`src/rtl/scs8hd_a2111o_pkg.sv`:
```
// scs8hd_a2111o_pkg
// Shared definitions for the pipelined a2111o macro.
//   A2111O / A2111OI : values of the INVERT parameter (OR vs NOR output)
//   params_ok()      : legal-range check applied to the top-level parameters
//   a2111o_f()       : single-channel a2111o(i) bit operation; the top applies
//                      it across any WIDTH by iterating over channels
package scs8hd_a2111o_pkg;

    localparam int A2111O     = 0;
    localparam int A2111OI    = 1;
    localparam int MAX_WIDTH  = 64;
    localparam int MAX_STAGES = 4;

    function automatic bit params_ok(input int width, input int stages,
                                     input int invert, input int cnt_w);
        return (width >= 1) && (width <= MAX_WIDTH) &&
               (stages >= 1) && (stages <= MAX_STAGES) &&
               ((invert == A2111O) || (invert == A2111OI)) &&
               (cnt_w >= 1);
    endfunction

    function automatic logic a2111o_f(input logic a1, input logic a2,
                                      input logic b1, input logic c1,
                                      input logic d1, input logic inv);
        logic f;
        f = (a1 & a2) | b1 | c1 | d1;
        return inv ? ~f : f;
    endfunction

endpackage

```
`src/rtl/scs8hd_a2111o_stage.sv`:
```
// scs8hd_a2111o_stage
// One valid/data register slice of the a2111o pipeline.
//   CLK, RESET : clock and synchronous active-high reset
//   adv_i      : slice loads from upstream this cycle (otherwise holds)
//   vld_i/d_i  : upstream valid and data
//   vld_o/d_o  : registered valid and data of this slice
module scs8hd_a2111o_stage #(
    parameter int WIDTH = 8
) (
    input  logic             CLK,
    input  logic             RESET,
    input  logic             adv_i,
    input  logic             vld_i,
    input  logic [WIDTH-1:0] d_i,
    output logic             vld_o,
    output logic [WIDTH-1:0] d_o
);

    logic             vld_q;
    logic [WIDTH-1:0] d_q;

    // Data is cleared on reset as well so X reads zero after RESET.
    always_ff @(posedge CLK) begin
        if (RESET) begin
            vld_q <= 1'b0;
            d_q   <= '0;
        end else if (adv_i) begin
            vld_q <= vld_i;
            d_q   <= d_i;
        end
    end

    assign vld_o = vld_q;
    assign d_o   = d_q;

endmodule

```
`src/rtl/scs8hd_a2111o_pipe.sv`:
```
// scs8hd_a2111o_pipe
// WIDTH-channel X = (A1&A2)|B1|C1|D1 (NOR when INVERT=A2111OI), registered
// through a STAGES-deep valid/ready pipeline, plus a saturating hit counter.
//   CLK, RESET          : clock, synchronous active-high reset
//   A1,A2,B1,C1,D1      : per-channel operands
//   in_valid / in_ready : input handshake (in_ready combinational from out_ready)
//   X / out_valid       : final-stage result and its valid
//   out_ready           : consumer accepts X this cycle
//   hits / clr_hits     : count of delivered non-zero results, synchronous clear
module scs8hd_a2111o_pipe
    import scs8hd_a2111o_pkg::*;
#(
    parameter int WIDTH  = 8,
    parameter int STAGES = 2,
    parameter int INVERT = A2111O,
    parameter int CNT_W  = 16
) (
    input  logic             CLK,
    input  logic             RESET,
    input  logic [WIDTH-1:0] A1,
    input  logic [WIDTH-1:0] A2,
    input  logic [WIDTH-1:0] B1,
    input  logic [WIDTH-1:0] C1,
    input  logic [WIDTH-1:0] D1,
    input  logic             in_valid,
    output logic             in_ready,
    output logic [WIDTH-1:0] X,
    output logic             out_valid,
    input  logic             out_ready,
    output logic [CNT_W-1:0] hits,
    input  logic             clr_hits
);

    if (!params_ok(WIDTH, STAGES, INVERT, CNT_W)) begin : g_param_err
        $error("scs8hd_a2111o_pipe: parameter out of range");
    end

    localparam logic INV = (INVERT == A2111OI);

    logic [WIDTH-1:0]  f_p0;
    logic [STAGES-1:0] adv;
    logic [STAGES-1:0] vld;
    logic [WIDTH-1:0]  dat [STAGES];
    logic [CNT_W-1:0]  hits_q;
    logic [CNT_W-1:0]  hits_d;
    logic              deliver;

    // Combinational function ahead of stage 0.
    always_comb begin
        f_p0 = '0;
        for (int i = 0; i < WIDTH; i++) begin
            f_p0[i] = a2111o_f(A1[i], A2[i], B1[i], C1[i], D1[i], INV);
        end
    end

    // Advance chain: a stage loads when it is empty or its downstream moves.
    // Walked from the output back so each stage sees the one after it.
    always_comb begin
        logic a;
        a   = out_ready;
        adv = '0;
        for (int k = STAGES - 1; k >= 0; k--) begin
            a      = ~vld[k] | a;
            adv[k] = a;
        end
    end

    // Stage boundaries: stage 0 takes the operands, later stages the previous slice.
    for (genvar k = 0; k < STAGES; k++) begin : g_stage
        logic             vld_up;
        logic [WIDTH-1:0] dat_up;
        if (k == 0) begin : g_head
            assign vld_up = in_valid;
            assign dat_up = f_p0;
        end else begin : g_body
            assign vld_up = vld[k-1];
            assign dat_up = dat[k-1];
        end
        scs8hd_a2111o_stage #(.WIDTH(WIDTH)) u_stage (
            .CLK   (CLK),
            .RESET (RESET),
            .adv_i (adv[k]),
            .vld_i (vld_up),
            .d_i   (dat_up),
            .vld_o (vld[k]),
            .d_o   (dat[k])
        );
    end

    assign in_ready  = adv[0];
    assign X         = dat[STAGES-1];
    assign out_valid = vld[STAGES-1];

    // Hit counter: clear wins over a same-cycle delivery; holds at all-ones.
    assign deliver = out_valid & out_ready & (|X);

    always_comb begin
        hits_d = hits_q;
        if (clr_hits) begin
            hits_d = '0;
        end else if (deliver && (hits_q != {CNT_W{1'b1}})) begin
            hits_d = hits_q + CNT_W'(1);
        end
    end

    always_ff @(posedge CLK) begin
        if (RESET) begin
            hits_q <= '0;
        end else begin
            hits_q <= hits_d;
        end
    end

    assign hits = hits_q;

endmodule

```
`config.mk`:
```
export PLATFORM = ihp-sg13g2
export DESIGN_NAME = scs8hd_a2111o_pipe
export DESIGN_NICKNAME = d
export VERILOG_FILES = /design/src/rtl/scs8hd_a2111o_pkg.sv /design/src/rtl/scs8hd_a2111o_stage.sv /design/src/rtl/scs8hd_a2111o_pipe.sv
export SDC_FILE = /design/constraint.sdc
export NUM_CORES = 1
export LEC_CHECK = 0
export BUFFER_PORTS_ARGS = -buffer_cell sg13g2_buf_2
export CAP_MARGIN = 0
export CELL_PAD_IN_SITES_DETAIL_PLACEMENT = 1
export CELL_PAD_IN_SITES_GLOBAL_PLACEMENT = 2
export CORE_UTILIZATION = 25
export CTS_CLUSTER_DIAMETER = 120
export CTS_CLUSTER_SIZE = 8
export DETAILED_ROUTE_END_ITERATION = 10
export PLACE_DENSITY_LB_ADDON = 0.25
export SLEW_MARGIN = 20
export SYNTH_ARGS = -nofsm -noshare
export SYNTH_HDL_FRONTEND = slang
export SYNTH_SLANG_ARGS = --single-unit
```
`constraint.sdc`:
```
create_clock -name CLK -period 2.6 [get_ports CLK]
set_input_delay 0.52 -clock CLK [delete_from_list [all_inputs] [get_ports CLK]]
set_output_delay 0.52 -clock CLK [all_outputs]
set_load 0.02 [all_outputs]
```
Word-level counts from Yosys, hierarchy flattened
Index checks and enable logic that the tools add are counted.
- bits in registers: 34
- input bits: 45
- output and inout port bits: 26
- logic and storage cells: 48
- equality and inequality tests: 1
- reductions and logical operators: 3
- $add $sub $neg: 1
- bitwise logic cells: 38
- operators by type and width (kind ; count):
    $or A1 B1 Y1 ; 26
    $add A16 B1 Y16 const B ; 1
    $ne A16 B16 Y1 const B ; 1
    $and A1 B1 Y1 ; 10
    $reduce_or A8 Y1 ; 1
    $not A1 Y1 ; 2
    $reduce_or A2 Y1 ; 1
    $logic_and A1 B1 Y1 ; 1

Depth between registers and ports, before layout
Gate-level depths: netlist (run 1).
- depth after elaboration: 4
- mapped depth: 7
- mapped depth without buffers: 5

By module
A second synthesis (run 1) with hierarchy kept.
- cells, all modules: 197
- area, all modules: 3195.2 µm²
- modules (own cells, without submodules) (module ; cells each ; sequential area each (µm²) ; area an instance (µm²) ; instances):
    scs8hd_a2111o_pipe ; 121 ; 783.8 ; 1783.6 ; 1
    scs8hd_a2111o_stage ; 38 ; 440.9 ; 705.8 ; 2

Least setup slack after synthesis (run 1)
No wires, ideal clock.
- path type: input port to output port
- start: input out_ready
- end: output in_ready
- required time: 2.080 ns
- arrival time: 1.024 ns
- path slack: 1.056 ns
- path buffers: 1
- cell stages on the path: 3
- cell sequence: nor2b_2 -> nand2_1 -> buf_1
- word-level cells in the longest chain between the ends: 2
- RTL lines (what ; RTL line ; RTL):
    from (decl) ; scs8hd_a2111o_pipe.sv:29 ; input logic out_ready,
    $or A1 B1 Y1 (2 in series) ; scs8hd_a2111o_pipe.sv:63 ; a = ~vld[k] | a;
    to (decl) ; scs8hd_a2111o_pipe.sv:26 ; output logic in_ready,
Every way passes these cells.

Worst setup path after layout (run 1)
- start: register hits_q[0] (netlist: hits[0])
- end: register hits_q[6] (netlist: hits[6])
- word-level cells in the longest chain between the ends: 2
- elaborated cells between the ends (all ways): 3
- those cells by class: add/sub: 1; eq/ne: 1; reduce/logical: 1
- RTL lines (what ; RTL line ; RTL):
    from (decl) ; scs8hd_a2111o_pipe.sv:44 ; logic [CNT_W-1:0] hits_q;
    from (signal assigned) ; scs8hd_a2111o_pipe.sv:110 ; hits_q <= hits_d;
    branches (longest 2 deep; another with $add A16 B1 Y16) ; n/a ;
Parallel ways; which one is timed is not known.
A chain may end at the register's enable or synchronous reset.

==> out/summary.txt, run 1 <==
CLOCK NETWORK
--------------------------------------------------------------------------------
TritonCTS clock tree ..............................................        built
Number of clock sinks .............................................           34
Clock transition at the registers of the reported paths ...........        40 ps
Largest buffer count on any clock path ............................            2
Setup repair bufs after CTS .......................................            0
Clock network latency to the later pin of the worst-skew pair .....       230 ps
Clk root buf ...................................................... sg13g2_buf_4
Htree depth .......................................................            3
PostCTS Resize Cnt ................................................            0
# hold bufs at CTS ................................................            0
Inserted Clock Buffers ............................................            9

SETUP PATH
--------------------------------------------------------------------------------
Cell count of the worst reg-to-reg path ...........................            5
Kind of launch point of the worst setup path ......................         flop
Endpoint required time on the critical path .......................      2710 ps
Critical path origin ..............................................      hits[0]
Worst reg2reg path startpoint .....................................      hits[0]
Instance count on the critical path ...............................            5
Cells traversed along the worst timing path ....................... and4_1, nand4_1, o21ai_1, or3_1, a21oi_1
Kind of cell adding the most delay to the critical path ........... simple AND/OR/NAND/NOR gates
Reg-to-reg slack, setup ...........................................       990 ps
Slowest cell on the critical path ................................. sg13g2_o21ai_1
Crit Path Class ...................................................      reg2reg
Destination of the critical timing path ...........................      hits[6]
Delay of the slowest cell on the worst path .......................       400 ps
Endpoint kind of the worst setup timing path ......................         flop
Crit-path max FO ..................................................            7
Capture instance of the worst register-to-register path ...........      hits[6]
Data arrival at the endpoint of the critical path .................      1720 ps
Total buffers and inverters traversed by the critical path ........            0

PLACEMENT
--------------------------------------------------------------------------------
IO Port Bufs ......................................................           70
Placed wire-length estimate after detailed placement ..............      5620 um
Number of placed instances, taps included .........................          295
Standard cell area after detailed placement .......................    3990 um^2
Gp weighted congestion ............................................        0.530

STA
--------------------------------------------------------------------------------
Worst clock skew ..................................................      3.90 ps
Post-Route Setup TNS ..............................................         0 ps
Slew margin rel. ..................................................        85.5%
Number of max-fanout violations in the final report ...............            0
Final count of hold timing violations .............................            0
Unrepaired setup endpoints after global routing ...................        false
Max-slew violation count ..........................................            0
Fmax ..............................................................    0.622 GHz
Slew at the pin closest to its max-slew limit .....................       363 ps
Final setup violation count .......................................            0
Fraction of the cycle the final worst path needs ..................        61.9%
Minimum hold slack ................................................       299 ps
Min cycle time layout .............................................      1610 ps

LOGIC SYNTHESIS
--------------------------------------------------------------------------------
Register area share after synthesis ...............................        53.0%
Top cell type by total area after synthesis ....................... sg13g2_dfrbpq_1
Gate count of the mapped netlist ..................................          193
Count of unique library cells instantiated by Yosys ...............           29
Area share of the leading cell type in the synthesized netlist ....        53.0%
Mean post-synth cell area .........................................    16.3 um^2
Top flip-flop cell by instance count after synthesis .............. sg13g2_dfrbpq_1
Leading cell types by total area after synthesis .................. sg13g2_dfrbpq_1 53%, sg13g2_nand2_1 7.2%, sg13g2_a21oi_1 5.2%
Synthesized cell area .............................................    3140 um^2
Flip-flop and latch count after synthesis .........................           34
Number of synthesis warnings ......................................            1

CELLS AND AREA
--------------------------------------------------------------------------------
Count of nets after finishing .....................................          351
Layout Cell Area excl Fill ........................................    4150 um^2
Commonest non-fill, non-tap cell in the layout .................... sg13g2_buf_2
Commonest cells after routing, fill and taps aside ................ 70 x sg13g2_buf_2, 34 x sg13g2_dfrbpq_1, 34 x sg13g2_tiehi
Number of non-filler instances in the completed layout ............          310
Core utilization of the finished layout ...........................        33.8%
Area growth from synthesis to layout ..............................        32.0%
Fraction of final layout cells sized beyond drive strength 1 ......        26.5%
Antenna diode instance count ......................................            0

PWR
--------------------------------------------------------------------------------
Sw frac ...........................................................        16.6%
Largest vdd supply drop ...........................................      1.82 mV
Areal power density over the cells ................................  257 nW/um^2
Net switching component of the power ..............................       177 uW
Proportion of power drawn by combinational gates ..................         6.7%
Sequential group share of total power .............................        68.5%
Proportion of power drawn by the clock network ....................        24.8%
Leak pwr ..........................................................     0.496 uW
P_int .............................................................       889 uW

WORST HOLD PATH
--------------------------------------------------------------------------------
Type of the most critical hold path ...............................      reg2reg

DIE
--------------------------------------------------------------------------------
Initial cell density of the core ..................................        25.6%
Ports .............................................................           71
Core ar. ..........................................................   12300 um^2
Overall die width .................................................       147 um
Total number of placement rows ....................................           29
Die Area ..........................................................   21700 um^2
Die height ........................................................       147 um
Well-Tap Cells ....................................................            0

DRT
--------------------------------------------------------------------------------
Via count .........................................................         1575
Number of DRC violations after detailed-routing iteration 0 .......           58
Routed wire length ................................................      6970 um
Routed len/inst ...................................................      22.5 um
Pre-antenna DRT Iters .............................................            4
Average via count per standard cell ...............................         5.08
DRC violation count after routing .................................            0
Post-route antenna net violation count ............................            0

GLOBAL ROUTING
--------------------------------------------------------------------------------
Vias in the first global route ....................................         1781
Number of antenna violations at the first check in global routing .            0
Global-route total usage across every layer .......................        4.60%
Pin count of the biggest net entering global routing ..............            9
First-pass GRT wire length ........................................     11000 um
Final global-route overflow total .................................            0

FLOW RUN
--------------------------------------------------------------------------------
Number of max-capacitance violations reported .....................            0

OUTCOME
--------------------------------------------------------------------------------
Result of the run ................................................. finished clean

-- metrics by stage --
stage	setup WS (ps)	power [uW]
floorplan	1060	772
global placement	1030	811
detailed placement	1000	811
CTS	981	1080
global route	831	1120
finish	992	1070
-- worst min-delay path by stage --
stage | slack, ps | depth (start not counted) | start | end
after global routing | 320 | 2 | g_stage[0].u_stage.d_o[2] | g_stage[1].u_stage.d_o[2]
after CTS | 290 | 2 | g_stage[0].u_stage.vld_o | g_stage[1].u_stage.vld_o
after floorplan | 270 | 2 | g_stage[0].u_stage.vld_o | g_stage[1].u_stage.vld_o
final | 300 | 2 | g_stage[0].u_stage.vld_o | g_stage[1].u_stage.vld_o
after detailed placement | 290 | 2 | g_stage[0].u_stage.vld_o | g_stage[1].u_stage.vld_o
after global placement | 290 | 2 | g_stage[0].u_stage.vld_o | g_stage[1].u_stage.vld_o
-- Yosys cell counts (all sizes together) (2+ instances only) --
cell type	n
and4	4
dfrbpq	34
nand4	5
nand3	12
nand3b	2
nor3	9
or3	3
nand2	31
a221oi	2
o21ai	13
nor2b	4
inv	5
a21oi	18
nor4	8
buf	9
nor2	18
and2	5
xnor2	6
-- cell type report --
class,instances,area [um^2]
fillers,919,8110
clock inverters,6,32.7
inverters,5,27.2
flip-flops and latches,34,1670
multi-input cells,144,1350
repair buffers,78,693
clock buffers,9,131
tie cells,34,247
-- power groups by stage --
| stage | registers [uW] | clock network (uW) | logic [uW] |
|---|---|---|---|
| 4_1_cts | 731 | 278 | 72.5 |
| 6_report | 731 | 264 | 71.7 |
| 3_3_place_gp | 739 | 0 | 71.4 |
| 3_5_place_dp | 739 | 0 | 72.1 |
| 2_1_floorplan | 741 | 0 | 30.7 |
| 5_1_grt | 732 | 303 | 81.7 |
-- flip-flops by register name, summed over array words and instances (netlist names) --
register and flops:
hits 16, g_stage.u_stage.vld_o 2, g_stage.u_stage.d_o 16
-- layer usage --
layer   up-vias  GRT usage, %  wire (um)
Metal3        4          7.73       3220
Metal1      894             -          -
Metal5        -             0          0
Metal4        0             0         13
Metal2      677          11.0       3730
-- worst min-delay path, delay by kind of cell (launching register included) --
family	cells	cell delay, ps
compound gates	1	50
flops	1	180
buf+inv	1	30
-- cell families (layout without fill, tap and decap cells) --
kind of cell	count (synthesis)	in the layout	synth area share (%)
xor gates and xnor gates	6	6	2.77
buffers and inverters	14	98	3.75
AOI/OAI and AO/OA	34	34	10.3
muxes	1	1	0.577
DFF	34	34	53.0
and+or+nand+nor	103	103	29.4
other	1	34	0.231
(Power assumes the default switching activity.)
==> inputs of run 2 (changes only) <==
==> constraint.sdc (replaced) <==
create_clock -name CLK -period 1.5 [get_ports CLK]
set_input_delay 0.3 -clock CLK [delete_from_list [all_inputs] [get_ports CLK]]
set_output_delay 0.3 -clock CLK [all_outputs]
set_load 0.02 [all_outputs]
==> out/summary.txt, run 2 (synthesis results as in run 1) <==
CELLS AND AREA
--------------------------------------------------------------------------------
Area growth from synthesis to layout ..............................        33.2%
Antenna diode instance count ......................................            0
Commonest cells after routing, fill and taps aside ................ 72 x sg13g2_buf_2, 34 x sg13g2_dfrbpq_1, 34 x sg13g2_tiehi
Core utilization of the finished layout ...........................        34.2%
Filler cell count .................................................          928
Fraction of final layout cells sized beyond drive strength 1 ......        26.7%
Commonest non-fill, non-tap cell in the layout .................... sg13g2_buf_2
Count of nets after finishing .....................................          356
Number of non-filler instances in the completed layout ............          315

SETUP PATH
--------------------------------------------------------------------------------
Data arrival at the endpoint of the critical path .................      1460 ps
Kind of launch point of the worst setup path ......................         flop
Crit-path max FO ..................................................            6
Total buffers and inverters traversed by the critical path ........            0
Capture instance of the worst register-to-register path ...........      hits[5]
Reg-to-reg slack, setup ...........................................       150 ps
Crit Path Class ...................................................      reg2reg
Worst reg2reg path startpoint .....................................      hits[8]
Slowest cell on the critical path ................................. sg13g2_a221oi_1
Endpoint required time on the critical path .......................      1610 ps
Kind of cell adding the most delay to the critical path ........... simple AND/OR/NAND/NOR gates
Endpoint kind of the worst setup timing path ......................         flop
Delay of the slowest cell on the worst path .......................       370 ps
Instance count on the critical path ...............................            5
Cells traversed along the worst timing path ....................... and4_2, and4_1, a221oi_1, nand3_1, mux2_1
Cell count of the worst reg-to-reg path ...........................            5

FLOW RUN
--------------------------------------------------------------------------------
Number of max-capacitance violations reported .....................            0

DRT
--------------------------------------------------------------------------------
Routed wire length ................................................      7120 um
DRC violation count after routing .................................            0
Via count .........................................................         1594
Pre-antenna DRT Iters .............................................            2
Number of DRC violations after detailed-routing iteration 0 .......           77
Post-route antenna net violation count ............................            0
Routed len/inst ...................................................      22.6 um
Average via count per standard cell ...............................         5.06

CLOCK NETWORK
--------------------------------------------------------------------------------
# hold bufs at CTS ................................................            0
TritonCTS clock tree ..............................................        built
Setup repair bufs after CTS .......................................            0
Inserted Clock Buffers ............................................            9
Htree depth .......................................................            3
Clock transition at the registers of the reported paths ...........        40 ps
Clk root buf ...................................................... sg13g2_buf_4
PostCTS Resize Cnt ................................................            0
Number of clock sinks .............................................           34
Clock network latency to the later pin of the worst-skew pair .....       230 ps
Largest buffer count on any clock path ............................            2

DIE
--------------------------------------------------------------------------------
Die Area ..........................................................   21700 um^2
Well-Tap Cells ....................................................            0
Ports .............................................................           71
Core ar. ..........................................................   12300 um^2
Overall die width .................................................       147 um
Die height ........................................................       147 um
Initial cell density of the core ..................................        25.6%
Total number of placement rows ....................................           29

GLOBAL ROUTING
--------------------------------------------------------------------------------
Number of antenna violations at the first check in global routing .            0
Final global-route overflow total .................................            0
Vias in the first global route ....................................         1783
First-pass GRT wire length ........................................     11400 um
Global-route total usage across every layer .......................        4.74%
Pin count of the biggest net entering global routing ..............            9

PWR
--------------------------------------------------------------------------------
Sw frac ...........................................................        16.7%
P_int .............................................................      1540 uW
Proportion of power drawn by the clock network ....................        24.8%
Areal power density over the cells ................................  442 nW/um^2
Leak pwr ..........................................................     0.491 uW
Sequential group share of total power .............................        68.4%
Largest vdd supply drop ...........................................      2.50 mV
Proportion of power drawn by combinational gates ..................         6.8%
Net switching component of the power ..............................       309 uW

WORST HOLD PATH
--------------------------------------------------------------------------------
Endpoint of the worst hold path ................................... g_stage[1].u_stage.d_o[7]
Hold Crit Depth ...................................................            2
Worst hold start ..................................................        RESET
Type of the most critical hold path ...............................       in2reg

STA
--------------------------------------------------------------------------------
Worst clock skew ..................................................      4.42 ps
Post-Route Setup TNS ..............................................         0 ps
Min cycle time layout .............................................      1350 ps
Slew margin rel. ..................................................        84.4%
Final count of hold timing violations .............................            0
Unrepaired setup endpoints after global routing ...................        false
Number of max-fanout violations in the final report ...............            0
Final setup violation count .......................................            0
Slew at the pin closest to its max-slew limit .....................       392 ps
Max-slew violation count ..........................................            0
Fraction of the cycle the final worst path needs ..................        90.1%
Fmax ..............................................................    0.740 GHz

PLACEMENT
--------------------------------------------------------------------------------
IO Port Bufs ......................................................           70
Gp weighted congestion ............................................        0.530
Number of placed instances, taps included .........................          300
Placed wire-length estimate after detailed placement ..............      5800 um

OUTCOME
--------------------------------------------------------------------------------
Result of the run ................................................. finished clean

run 2: final cells by class:
class	instances	area [um^2]	area share (%)
sequential	34	1670	39.8
multi-input combinational	144	1350	32.3
timing repair buffer	83	733	17.5
tie	34	247	5.89
clock buffer	9	131	3.12
clock inverter	6	32.7	0.780
inverter	5	27.2	0.650
run 2: how the worst max path moves through the flow:
stage,startpoint,end
final,hits[8],hits[5]
after global routing,hits[9],hits[4]
after CTS,hits[8],hits[5]
after detailed placement,hits[8],hits[5]
after global placement,hits[8],hits[5]
after floorplan,hits[0],hits[3]
run 2: worst register-to-register path: cells and delay by family (launching register included):
kind / cells / stage delay [ps]
simple gates: 3 / 480
mux: 1 / 160
compound gates: 1 / 370
flops: 1 / 230
run 2: through the flow:
stage                     setup slack [ps]  hold slack [ps]  instance area, um^2  total power (uW)
after floorplan                        212              270                 3380              1340
after global placement                 156              280                 4030              1410
after detailed placement               168              285                 4030              1410
after CTS                              121              231                 4190              1880
after global routing                  42.2              229                 4190              1940
final                                  148              236                 4190              1850
run 2: power by group through the flow:
stage	combinational (uW)	sequential [uW]	clock (uW)
6_report	127	1270	459
2_1_floorplan	53.1	1290	0
5_1_grt	144	1270	530
4_1_cts	128	1270	481
3_3_place_gp	126	1280	0
3_5_place_dp	128	1280	0
run 2: layer usage:
metal	vias up	track usage (%)	routed length, um
Metal5	-	0	0
Metal4	0	0	7
Metal3	4	7.61	3200
Metal2	683	11.8	3910
Metal1	907	-	-
==> inputs of run 3 (changes only) <==
--- a/config.mk
+++ b/config.mk
@@ -5,6 +5,7 @@
 export SDC_FILE = /design/constraint.sdc
 export NUM_CORES = 1
 export LEC_CHECK = 0
+export ABC_CLOCK_PERIOD_IN_PS = 1600
 export BUFFER_PORTS_ARGS = -buffer_cell sg13g2_buf_2
 export CAP_MARGIN = 0
 export CELL_PAD_IN_SITES_DETAIL_PLACEMENT = 1
==> constraint.sdc (replaced) <==
create_clock -name CLK -period 1.6 [get_ports CLK]
set_input_delay 0.32 -clock CLK [delete_from_list [all_inputs] [get_ports CLK]]
set_output_delay 0.32 -clock CLK [all_outputs]
set_load 0.02 [all_outputs]
==> out/summary.txt, run 3 (synthesis results as in run 1) <==
CLOCK NETWORK
--------------------------------------------------------------------------------
Largest buffer count on any clock path ............................            2
Setup repair bufs after CTS .......................................            0
# hold bufs at CTS ................................................            0
Clock transition at the registers of the reported paths ...........        40 ps
Number of clock sinks .............................................           34
Clock network latency to the later pin of the worst-skew pair .....       230 ps
TritonCTS clock tree ..............................................        built
Htree depth .......................................................            3
Inserted Clock Buffers ............................................            9
PostCTS Resize Cnt ................................................            0
Clk root buf ...................................................... sg13g2_buf_4

DIE
--------------------------------------------------------------------------------
Initial cell density of the core ..................................        25.6%
Ports .............................................................           71
Die Area ..........................................................   21700 um^2
Overall die width .................................................       147 um
Total number of placement rows ....................................           29
Core ar. ..........................................................   12300 um^2
Well-Tap Cells ....................................................            0
Die height ........................................................       147 um

SETUP PATH
--------------------------------------------------------------------------------
Crit Path Class ...................................................      reg2reg
Cell count of the worst reg-to-reg path ...........................            6
Crit-path max FO ..................................................            7
Endpoint kind of the worst setup timing path ......................         flop
Kind of launch point of the worst setup path ......................         flop
Endpoint required time on the critical path .......................      1700 ps
Data arrival at the endpoint of the critical path .................      1470 ps

PWR
--------------------------------------------------------------------------------
P_int .............................................................      1450 uW
Final Total Pwr ...................................................      1730 uW
Proportion of power drawn by combinational gates ..................         6.8%
Proportion of power drawn by the clock network ....................        24.6%
Leak pwr ..........................................................     0.495 uW
Sw frac ...........................................................        16.4%
Sequential group share of total power .............................        68.6%
Largest vdd supply drop ...........................................      9.65 mV
Areal power density over the cells ................................  416 nW/um^2
Net switching component of the power ..............................       285 uW

STA
--------------------------------------------------------------------------------
Worst clock skew ..................................................      5.29 ps
Max-slew violation count ..........................................            0
Slew at the pin closest to its max-slew limit .....................       375 ps
Fmax ..............................................................    0.734 GHz
Post-Route Setup TNS ..............................................         0 ps
Fraction of the cycle the final worst path needs ..................        85.2%
Slew margin rel. ..................................................        85.1%
Number of max-fanout violations in the final report ...............            0
Final setup violation count .......................................            0
Min cycle time layout .............................................      1360 ps
Final count of hold timing violations .............................            0
Unrepaired setup endpoints after global routing ...................        false

CELLS AND AREA
--------------------------------------------------------------------------------
Number of non-filler instances in the completed layout ............          312
Commonest non-fill, non-tap cell in the layout .................... sg13g2_buf_2
Count of nets after finishing .....................................          353
Commonest cells after routing, fill and taps aside ................ 70 x sg13g2_buf_2, 34 x sg13g2_dfrbpq_1, 34 x sg13g2_tiehi
Layout Cell Area excl Fill ........................................    4160 um^2
Antenna diode instance count ......................................            0
Fraction of final layout cells sized beyond drive strength 1 ......        26.3%
Core utilization of the finished layout ...........................        34.0%
Area growth from synthesis to layout ..............................        32.4%

GLOBAL ROUTING
--------------------------------------------------------------------------------
First-pass GRT wire length ........................................     11000 um
Vias in the first global route ....................................         1759
Final global-route overflow total .................................            0
Pin count of the biggest net entering global routing ..............            9
Number of antenna violations at the first check in global routing .            0
Global-route total usage across every layer .......................        4.63%

PLACEMENT
--------------------------------------------------------------------------------
Gp weighted congestion ............................................        0.529
Standard cell area after detailed placement .......................    4000 um^2
Placed wire-length estimate after detailed placement ..............      5760 um
Number of placed instances, taps included .........................          297
IO Port Bufs ......................................................           70

DRT
--------------------------------------------------------------------------------
Average via count per standard cell ...............................         4.95
DRC violation count after routing .................................            0
Routed wire length ................................................      7010 um
Via count .........................................................         1543
Pre-antenna DRT Iters .............................................            4
Post-route antenna net violation count ............................            0
Number of DRC violations after detailed-routing iteration 0 .......           69
Routed len/inst ...................................................      22.5 um

WORST HOLD PATH
--------------------------------------------------------------------------------
Type of the most critical hold path ...............................       in2reg
Hold Crit Depth ...................................................            2

OUTCOME
--------------------------------------------------------------------------------
Result of the run ................................................. finished clean

FLOW RUN
--------------------------------------------------------------------------------
Number of max-capacitance violations reported .....................            0

==> run 3: worst paths after layout <==
kind	start	slack (ps)	to
worst max register to register	hits[0]	240	hits[8]
worst max-delay path	hits[0]	240	hits[8]
worst min-delay path	RESET	260	g_stage[1].u_stage.d_o[3]
worst min register to register	g_stage[0].u_stage.vld_o	290	g_stage[1].u_stage.vld_o
==> run 3: metal layers <==
metal / routed length [um] / GRT usage [%]
Metal5: 0 / 0
Metal4: 13 / 0
Metal3: 3140 / 7.47
Metal2: 3850 / 11.5
==> run 3: area by class of cell <==
class	count	area (um^2)
Sequential cell	34	1670
Timing Repair Buffer	80	708
Clock buffer	9	131
Inverter	5	27.2
Multi-Input combinational cell	144	1350
Tie cell	34	247
Fill cell	915	8100
Clock inverter	6	32.7
==> run 3: worst max-delay path: stages (launching register included) <==
cell and delay, ps:
sg13g2_dfrbpq_1 250, sg13g2_and4_1 250, sg13g2_nand4_1 160, sg13g2_buf_1 160, sg13g2_nor4_1 230, sg13g2_xnor2_1 140, sg13g2_nor2_1 50
==> run 3: power groups by stage <==
stage                     clock network, uW  logic, uW  registers [uW]
final                                   426        117            1190
after detailed placement                  0        118            1200
after global placement                    0        117            1200
after CTS                               445        119            1190
after floorplan                           0       49.8            1200
after global routing                    481        133            1190
==> run 3: metrics by stage <==
step	worst slack [ps]	hold slack, ps
2_1_floorplan	312	270
3_3_place_gp	278	278
3_5_place_dp	236	281
4_1_cts	217	254
5_1_grt	109	248
6_report	237	261
